$ cat src/rtl/phy_rx_lane.sv
// Serial receive lane: bit-slides onto the COMMA symbol, confirms alignment over BC_COUNT
// consecutive COMMA bytes, then emits each non-COMMA byte with a one-cycle valid pulse.
// Optional macro PHYRX_BC_CNT_EN adds bc_total, a saturating count of idle COMMA bytes seen while active.
module phy_rx_lane #(
  parameter logic [7:0]  COMMA    = 8'hBC,
  parameter int unsigned BC_COUNT = 4
) (
  input  logic       clk_32f,
  input  logic       reset,
  input  logic       data_in,
  output logic [7:0] data_out,
  output logic       valid_out,
  output logic       active_out,
  output logic [1:0] state_dbg
`ifdef PHYRX_BC_CNT_EN
  ,
  output logic [7:0] bc_total
`endif
);

  typedef enum logic [1:0] {
    ST_SEARCH = 2'd0,
    ST_ALIGN  = 2'd1,
    ST_ACTIVE = 2'd2
  } state_t;

  localparam logic [3:0] BC_LIMIT = 4'(BC_COUNT);

  state_t     state_q, state_d;
  logic [7:0] sr_q, sr_d;
  logic [2:0] bit_cnt_q, bit_cnt_d;
  logic [3:0] bc_seen_q, bc_seen_d;
  logic [7:0] data_q, data_d;
  logic       valid_q, valid_d;
  logic       active_q, active_d;
`ifdef PHYRX_BC_CNT_EN
  logic [7:0] bc_total_q, bc_total_d;
`endif

  // nxt is the byte whose last bit is being sampled on this edge.
  logic [7:0] nxt;
  logic       is_comma;
  logic       byte_done;
  logic [3:0] bc_seen_inc;
  logic       bc_reached;

  assign nxt         = {sr_q[6:0], data_in};
  assign is_comma    = (nxt == COMMA);
  assign byte_done   = (bit_cnt_q == 3'd7);
  assign bc_seen_inc = (bc_seen_q >= BC_LIMIT) ? BC_LIMIT : (bc_seen_q + 4'd1);
  assign bc_reached  = (bc_seen_inc == BC_LIMIT);

  // State register.
  always_ff @(posedge clk_32f) begin
    if (reset) begin
      state_q <= ST_SEARCH;
    end else begin
      state_q <= state_d;
    end
  end

  // Next-state logic.
  always_comb begin
    state_d = state_q;
    case (state_q)
      ST_SEARCH: begin
        if (is_comma) begin
          state_d = (BC_LIMIT == 4'd1) ? ST_ACTIVE : ST_ALIGN;
        end
      end
      ST_ALIGN: begin
        if (byte_done) begin
          if (!is_comma) begin
            state_d = ST_SEARCH;
          end else if (bc_reached) begin
            state_d = ST_ACTIVE;
          end
        end
      end
      ST_ACTIVE: begin
        state_d = ST_ACTIVE;
      end
      default: begin
        state_d = ST_SEARCH;
      end
    endcase
  end

  // Datapath and output next values.
  always_comb begin
    sr_d      = nxt;
    bit_cnt_d = bit_cnt_q + 3'd1;
    bc_seen_d = bc_seen_q;
    data_d    = data_q;
    valid_d   = 1'b0;
    active_d  = active_q;
`ifdef PHYRX_BC_CNT_EN
    bc_total_d = bc_total_q;
`endif
    case (state_q)
      ST_SEARCH: begin
        // Hold the bit counter at zero so a match restarts byte framing from here.
        bit_cnt_d = 3'd0;
        if (is_comma) begin
          bc_seen_d = 4'd1;
          if (BC_LIMIT == 4'd1) begin
            active_d = 1'b1;
          end
        end
      end
      ST_ALIGN: begin
        if (byte_done) begin
          if (is_comma) begin
            bc_seen_d = bc_seen_inc;
            if (bc_reached) begin
              active_d = 1'b1;
            end
          end else begin
            bc_seen_d = 4'd0;
          end
        end
      end
      ST_ACTIVE: begin
        if (byte_done) begin
          if (!is_comma) begin
            data_d  = nxt;
            valid_d = 1'b1;
          end
`ifdef PHYRX_BC_CNT_EN
          else if (bc_total_q != 8'hFF) begin
            bc_total_d = bc_total_q + 8'd1;
          end
`endif
        end
      end
      default: begin
        bc_seen_d = 4'd0;
      end
    endcase
  end

  always_ff @(posedge clk_32f) begin
    if (reset) begin
      sr_q      <= 8'h00;
      bit_cnt_q <= 3'd0;
      bc_seen_q <= 4'd0;
      data_q    <= 8'h00;
      valid_q   <= 1'b0;
      active_q  <= 1'b0;
    end else begin
      sr_q      <= sr_d;
      bit_cnt_q <= bit_cnt_d;
      bc_seen_q <= bc_seen_d;
      data_q    <= data_d;
      valid_q   <= valid_d;
      active_q  <= active_d;
    end
  end

`ifdef PHYRX_BC_CNT_EN
  always_ff @(posedge clk_32f) begin
    if (reset) begin
      bc_total_q <= 8'h00;
    end else begin
      bc_total_q <= bc_total_d;
    end
  end

  assign bc_total = bc_total_q;
`endif

  assign data_out   = data_q;
  assign valid_out  = valid_q;
  assign active_out = active_q;
  assign state_dbg  = state_q;

endmodule

$ cat config.mk
export PLATFORM = ihp-sg13g2
export DESIGN_NAME = phy_rx_lane
export DESIGN_NICKNAME = d
export VERILOG_FILES = /design/src/rtl/phy_rx_lane.sv
export SDC_FILE = /design/constraint.sdc
export NUM_CORES = 1
export LEC_CHECK = 0
export ABC_AREA = 1
export BUFFER_PORTS_ARGS = -buffer_cell sg13g2_buf_2
export CORE_AREA = 22 22 85 88
export CTS_CLUSTER_SIZE = 7
export DETAILED_ROUTE_END_ITERATION = 12
export DIE_AREA = 0 0 107 110
export PLACE_DENSITY = 0.77
export SYNTH_ARGS = -nofsm -noshare
export SYNTH_HDL_FRONTEND = slang
export SYNTH_SLANG_ARGS = --single-unit
$ cat constraint.sdc
create_clock -name clk_32f -period 1.6 [get_ports clk_32f]
set_input_delay 0.4 -clock clk_32f [delete_from_list [all_inputs] [get_ports clk_32f]]
set_output_delay 0.4 -clock clk_32f [all_outputs]
set_load 0.005 [all_outputs]
Word-level counts from Yosys, hierarchy flattened

Cells that the tools add are included.

Add/subtract/negate cells: 2
$mul: 0
Div/mod/pow operators: 0
$lt $le $gt $ge: 1
Eq/ne operators: 8
Shifts and indexed selects: 0
Multiplexer cells: 11
Bitwise gates (word level): 3
Reduce and logical (&&, ||, !) cells: 7

Operator list:

| kind                | count |
|---|---|
| $mux 4              | 4 |
| $pmux 4 s3          | 1 |
| $reduce_and 3->1    | 3 |
| $eq 8x8->1 const B  | 1 |
| $mux 2              | 4 |
| $pmux 2 s3          | 1 |
| $add 4x1->4 const B | 1 |
| $eq 4x3->1 const B  | 1 |
| $ge 4x3->1 const B  | 1 |
| $ne 2x2->1 const B  | 2 |
| $reduce_and 4->1    | 1 |
| $add 3x1->3 const B | 1 |
| $eq 3x3->1 const B  | 1 |
| $ne 3x3->1 const B  | 1 |
| $not 1->1           | 3 |
| $reduce_or 3->1     | 1 |
| $eq 2x1->1 const B  | 1 |
| $eq 2x2->1 const B  | 1 |
| $logic_not 2->1     | 1 |
| $reduce_or 2->1     | 1 |
| $mux 1              | 1 |

Register bits after elaboration: 26
Latch bits: 0
RAM bits: 0
ROM bits: 0
Output and inout bits: 12
Word-level logic and storage cells: 39
Memories: 0

Depth between registers and ports, before layout

Gate-level depths: netlist of the first run.

Depth in word-level cells: 7
Gate-level depth with buffers: 10

Least setup slack after synthesis of the first run

No wires, ideal clock.

Kind: in2reg
Start: input port data_in
End: register data_q[6] (netlist: data_out[6])
Setup time: 122 ps
Data arrival time: 932 ps
Setup slack: 546 ps
Cell stages on the path: 9
Buffers on the path: 2
Cell sequence: inv_4 > nand2_2 > nor2_2 > nand2_2 > nand3b_1 > buf_8 > buf_16 > o21ai_1 > a21oi_1

Cells in the longest elaborated chain, start to end: 3

Ends and longest elaborated chain:

| element                           | RTL line | source |
|---|---|---|
| start, declared                   | 10       | `input logic data_in,` |
| $eq 8x8->1                        | 48       | `assign is_comma = (nxt == COMMA);` |
| $not 1->1 (no source line)        | n/a      |  |
| $reduce_and 3->1 (no source line) | n/a      |  |
| end signal, assigned              | 154      | `data_q <= data_d;` |
| end, declared                     | 33       | `logic [7:0] data_q, data_d;` |

No other way between the ends.
A chain may end at the register's enable or synchronous reset.

Worst setup path in the final report of the first run

Start: input port data_in
End: register data_q[7] (netlist: data_out[7])

The elaborated chain is that of the path after synthesis.

==> impl_metrics.csv, run 1 <==
group,metric,value,unit
run_status,status,"completed",
sta,slew_violations,0,
detailed_routing,num_vias,817,
synthesis,syn_avg_cell_area,17.1,um2
clocking,cts_buffers,5,
placement,portBuffers,14,
cells_and_area,fin_cells,170,
sta,period_share,0.673,
synthesis,ys_ff_latch,25,
cells_and_area,syn_to_final_growth,14.9,%
sta,fin_worst_skew,0.0107,ns
synthesis,yosysTopAreaCell,"dfrbpq_1",
synthesis,synth_top_area_share,0.583,
detailed_routing,drc,0,
setup_path,crit_fanout,7,
detailed_routing,wire_per_inst,16.5,um
sta,fmax,928,MHz
grt,grt_overflow,0,
power,switching_power,0.178,mW
clocking,clock_sinks,25,
synthesis,synthDistinctLibCells,21,
detailed_routing,drt_wl_total,2800,um
floorplanning,start_util,0.520,
power,vdd_drop_max,2.58,mV
setup_path,critPathCaptureType,"register",
synthesis,seq_area_frac_synth,0.583,
clocking,cts.htree.levels,2,
power,seqPwrFrac,0.770,
floorplanning,row_count,17,
sta,tns,0,ns
synthesis,synth_area,2100,um2
setup_path,arrival,1.16,ns
placement,dp_hpwl,2280,um
floorplanning,core_area,4040,um2
power,pwr-share-clk,0.173,
setup_path,crit_slowest_cell,"buf_1",
cells_and_area,final.fill_count,223,
clocking,cts_hold_repair.buffers,0,
setup_path,worstPathRequired,1.68,ns
placement,gp_congestion,0.464,
clocking,tritoncts,"built",
cells_and_area,multi_input_area,651,um2
sta,drv_fanout,0,
sta,period_minus_slack,1.08,ns
placement,dp_slack,0.315,ns
setup_path,worstSetupPathType,"in -> reg",
power,p_comb_frac,0.057,
placement,place_inst,162,
detailed_routing,ant_nets,0,
synthesis,syn_inst,123,
grt,grt_pass1_wl,4580,um
cells_and_area,fin_nets,172,
sta,hold_violations,0,
floorplanning,dieArea,11800,um2
cells_and_area,antenna_cells,0,
sta,setup_ws,0.523,ns
grt,antenna_found_initial,0,
synthesis,synth_area_leaders,"dfrbpq_1, nor2_1, a21oi_1, nand2_2, o21ai_1",
setup_path,cpPeakStageDelay,0.14,ns
flow_run,cap_violations,0,
grt,grt_pass1_vias,807,
grt,grtUsageTotal,0.0362,
clocking,cts_root_buffer,"buf_2",
detailed_routing,via_per_inst,4.81,
placement,place_area,2350,um2
floorplanning,dieHeight,110,um
sta,rsz0062_at_grt,"false",
clocking,cts-resized-gates,0,
sta,tightest_slew,0.184,ns
cells_and_area,regArea,1220,um2
clocking,clock_latency,0.20,ns
worst_hold_path,hp-class,"reg -> reg",
clocking,clkTransAtPathRegs,0.07,ns
power,power.internal,0.951,mW
power,p_sw_frac,0.158,
clocking,cts_setup_buffers,0,
power,p_leak,110,nW
detailed_routing,drtIter0Drc,45,
synthesis,synth_ff_type,"dfrbpq_1",
setup_path,critPathLaunchType,"input port",
floorplanning,ios,15,
sta,slew_headroom,0.927,
power,power.density,467,nW/um2
clocking,clockBufferDepth,2,
detailed_routing,firstDrtPassIters,4,
cells_and_area,drive_gt1_frac,0.212,
floorplanning,dieWidth,107,um
setup_path,crit_chain,"buf_2, inv_4, nand2_2, nor2_2, nand2_2, nand3b_1, buf_1, buf_1, o21ai_1, a21oi_1",
sta,finalSetupViolations,0,
grt,grt_max_degree,9,
synthesis,yosysWarningCount,1,
floorplanning,taps,0,
cells_and_area,fin_area,2410,um2
## area by class of cell
type | instances | share of cell area
clock buffers | 5 | 0.0188
inverters | 19 | 0.0548
repair buffers | 19 | 0.0676
flip-flops and latches | 25 | 0.507
tie cells | 25 | 0.0751
clock inverters | 3 | 0.00676
multi-input cells | 74 | 0.270
## logic make-up after synthesis
logic type | synth area share
AO/OA/AOI/OAI | 0.0907
buffers and inverters | 0.104
flip-flops | 0.583
other | 0.00345
AND/OR/NAND/NOR | 0.219
## flip-flops by register name, indices dropped and copies added (netlist names)
name,cells
data_out,8
sr_q,7
bc_seen_q,3
bit_cnt_q,3
state_dbg,2
active_out,1
valid_out,1
## per-layer routing
layer	GRT usage	wire length (um)	up-vias	share of wire
Metal5	0	0	-	0
Metal2	0.101	1670	328	0.59
Metal3	0.0497	1050	19	0.37
Metal1	-	-	470	-
Metal4	0	88	0	0.031
## final timing paths
path	startpoint	to	slack (ns)	cells after the start
setup / recovery	data_in	data_out[7]	0.52	10
hold / removal	active_out	active_out	0.29	2
setup reg to reg	sr_q[0]	data_out[7]	0.56	9
hold reg to reg	active_out	active_out	0.29	2
## layout by cell type (no fill, tap or decap), types with 3 or more instances in the layout
| master | n |
|---|---|
| nor2b_1 | 5 |
| inv_1 | 16 |
| buf_2 | 19 |
| nor2_2 | 3 |
| inv_4 | 5 |
| buf_1 | 5 |
| a21oi_1 | 12 |
| dfrbpq_1 | 25 |
| nand2_1 | 8 |
| nor2_1 | 19 |
| nand2_2 | 8 |
| nor3_1 | 4 |
| o21ai_1 | 9 |
| tiehi | 25 |
## synthesized netlist by cell type (2+ instances only)
library cell	number
a21oi_1	12
dfrbpq_1	25
inv_1	13
inv_4	5
nand2_1	8
nand2_2	8
nand3_1	2
nand3b_1	2
nor2_1	19
nor2_2	3
nor2b_1	5
nor3_1	4
o21ai_1	9
## worst max-delay path: cells and delay by family
family	cells	cell delay, ns
simple gates	4	0.27
compound gates	2	0.12
buf+inv	4	0.36
## power groups by stage
stage	sequential, mW	clock (mW)	combinational (mW)
after CTS	0.868	0.203	0.0638
after global routing	0.868	0.221	0.0731
final	0.869	0.195	0.0647
after global placement	0.886	0	0.0619
after detailed placement	0.887	0	0.0636
after floorplan	0.885	0	0.0487
## stage by stage
step	total power, mW	hold WS, ns	util
2_1_floorplan	0.933	0.258	-
3_3_place_gp	0.948	0.268	0.582
3_5_place_dp	0.951	0.278	0.582
4_1_cts	1.14	0.301	0.598
5_1_grt	1.16	0.314	0.598
6_report	1.13	0.295	0.598
(Power assumes the default switching activity.)
==> run 2: changes to the inputs <==
ABC_AREA = 0   (was 1)
PLACE_DENSITY = 0.75   (was 0.77)
clock period = 1 ns   (was 1.6 ns; I/O delays follow)
==> impl_metrics.csv, run 2 <==
group,metric,value,unit
synthesis,syn_inst,111,
clocking,tritoncts,"built",
floorplanning,dieArea,11800,um2
clocking,cts_hold_repair.buffers,0,
sta,period_minus_slack,1.00,ns
cells_and_area,fin_util,0.617,
setup_path,crit_slowest_cell,"nor4_2",
sta,slew_headroom,0.925,
detailed_routing,drt_wl_total,3070,um
detailed_routing,drtIter0Drc,9,
detailed_routing,wire_per_inst,18.4,um
grt,grtUsageTotal,0.0392,
sta,fmax,1000,MHz
sta,drv_fanout,0,
placement,gp_congestion,0.464,
grt,grt_overflow,0,
synthesis,synth_area,2030,um2
power,p_sw_frac,0.138,
setup_path,cp_num_buf_inv,2,
detailed_routing,drc,0,
floorplanning,row_count,17,
grt,grt_pass1_wl,4870,um
setup_path,worstSetupPathType,"reg -> reg",
cells_and_area,final_cell_mix,"tiehi, buf_2, dfrbpq_1",
clocking,cts_root_buffer,"buf_2",
synthesis,yosysWarningCount,1,
setup_path,critical_path.top_delay_family,"simple AND/OR/NAND/NOR gates",
clocking,clock_sinks,25,
clocking,clockBufferDepth,2,
synthesis,syn_avg_cell_area,18.3,um2
detailed_routing,metal4WireLength,16,um
flow_run,cap_violations,0,
synthesis,synthDistinctLibCells,23,
synthesis,synth_area_leaders,"dfrbpq_1, a21oi_1, o21ai_1, nand3b_1, nand2b_1",
power,switching_power,0.233,mW
floorplanning,ios,15,
setup_path,crit_chain,"nand2b_1, nor4_2, buf_2, buf_1, a21o_1, a21oi_1",
setup_path,worstPathRequired,1.10,ns
grt,grt_max_degree,9,
power,p_leak,105,nW
synthesis,ys_ff_latch,25,
detailed_routing,wl_metal2,1910,um
cells_and_area,antenna_cells,0,
sta,slew_violations,0,
synthesis,yosysTopAreaCell,"dfrbpq_1",
worst_hold_path,hold_start,"reset",
synthesis,synth_top_area_share,0.604,
worst_hold_path,hp-class,"in -> reg",
setup_path,critPathLaunchType,"register",
synthesis,yosysMostFrequentCell,"dfrbpq_1",
power,p_comb_frac,0.018,
cells_and_area,drive_gt1_frac,0.186,
floorplanning,start_util,0.502,
detailed_routing,num_vias,881,
synthesis,synth_ff_type,"dfrbpq_1",
power,power.density,681,nW/um2
sta,tightest_slew,0.189,ns
run_status,status,"complete, but fails checks",
sta,hold_violations,0,
floorplanning,taps,0,
clocking,cts.htree.levels,2,
floorplanning,core_area,4040,um2
setup_path,arrival,1.10,ns
synthesis,seq_area_frac_synth,0.604,
power,pwr-share-clk,0.188,
sta,fin_worst_skew,0.00499,ns
setup_path,critPathLaunch,"sr_q[5]",
power,vdd_drop_max,3.16,mV
clocking,clock_latency,0.21,ns
setup_path,critPathCaptureType,"register",
detailed_routing,firstDrtPassIters,4,
grt,antenna_found_initial,0,
placement,place_inst,155,
sta,setup_ws,-0.000478,ns
synthesis,ys_top_cells_by_count,"dfrbpq_1, a21oi_1, o21ai_1, nand2b_1, nor2b_1",
grt,grt_pass1_vias,867,
power,power.internal,1.46,mW
setup_path,r2r_start,"sr_q[5]",
clocking,clkTransAtPathRegs,0.07,ns
run_status,failed_checks,"negative setup slack",
cells_and_area,fin_cells,167,
power,p_total,1.70,mW
power,seqPwrFrac,0.794,
sta,finalSetupViolations,1,
placement,dp_slack,-0.0789,ns
placement,portBuffers,14,
detailed_routing,metal3_length,1150,um
setup_path,crit_fanout,6,
detailed_routing,ant_nets,0,
cells_and_area,syn_to_final_growth,22.9,%
floorplanning,dieHeight,110,um
detailed_routing,via_per_inst,5.28,
setup_path,cpPeakStageDelay,0.21,ns
sta,period_share,1.00,
clocking,cts_buffers,5,
sta,tns,-0.000478,ns
cells_and_area,fin_nets,169,
sta,rsz0062_at_grt,"true",
placement,dp_hpwl,2330,um
floorplanning,dieWidth,107,um
cells_and_area,largest_reg_flops,8,
## run 2: cell count changes after synthesis, sizes merged, moves of 3 or more
cell    before  now
buf          4    7
nand2b       1    7
nand3b       2    6
inv         19    4
nor2        22    3
nand2       16    6
## run 2: layout make-up
class                           instances  area (um2)
Sequential cell                        25        1230
Multi-Input combinational cell         74         719
Tie cell                               25         181
Clock buffer                            5        45.4
Timing Repair Buffer                   31         278
Clock inverter                          3        16.3
Fill cell                             219        1550
Inverter                                4        21.8
## run 2: timing repair
| item | in CTS | in global routing |
|---|---|---|
| hold endpoints to repair | 0 | 0 |
| setup buffers | 2 | 2 |
| gates cloned | 0 | 0 |
| gates resized for setup | 1 | 6 |
| setup endpoints to repair | 3 | 12 |
| pin swaps | 2 | 7 |
## run 2: per-stage QoR
step / cell area (um2) / hold slack (ns)
finish: 2490 / 0.219
global route: 2490 / 0.191
CTS: 2450 / 0.208
detailed placement: 2380 / 0.279
global placement: 2380 / 0.277
floorplan: 2200 / 0.265
## run 2: path summary, 6_finish.rpt
| kind | to | slack [ns] | depth (start not counted) |
|---|---|---|---|
| worst max-delay path | bc_seen_q[2] | -0.0005 | 6 |
| worst min-delay path | state_dbg[1] | 0.22 | 2 |
| worst max register to register | bc_seen_q[2] | -0.0005 | 6 |
| worst min register to register | sr_q[6] | 0.30 | 1 |
## run 2: kinds of logic after synthesis
group                  Yosys count  share of synthesized area
flip-flops                      25                      0.604
buffers and inverters           11                     0.0385
AO/OA/AOI/OAI                   29                      0.137
other                            1                    0.00358
XOR/XNOR                         2                     0.0143
AND/OR/NAND/NOR                 43                      0.203
## run 2: per-layer routing
metal | vias up | share of wire | track usage
Metal1 | 484 | - | -
Metal2 | 389 | 0.62 | 0.102
Metal3 | 8 | 0.37 | 0.0596
Metal4 | 0 | 0.0052 | 0
Metal5 | - | 0 | 0
## run 2: power by group through the flow
stage / sequential [mW] / combinational (mW) / clock (mW)
floorplan: 1.37 / 0.0228 / 0
finish: 1.35 / 0.0313 / 0.319
detailed placement: 1.37 / 0.0298 / 0
CTS: 1.34 / 0.0298 / 0.335
global placement: 1.37 / 0.0296 / 0
global route: 1.34 / 0.0355 / 0.369
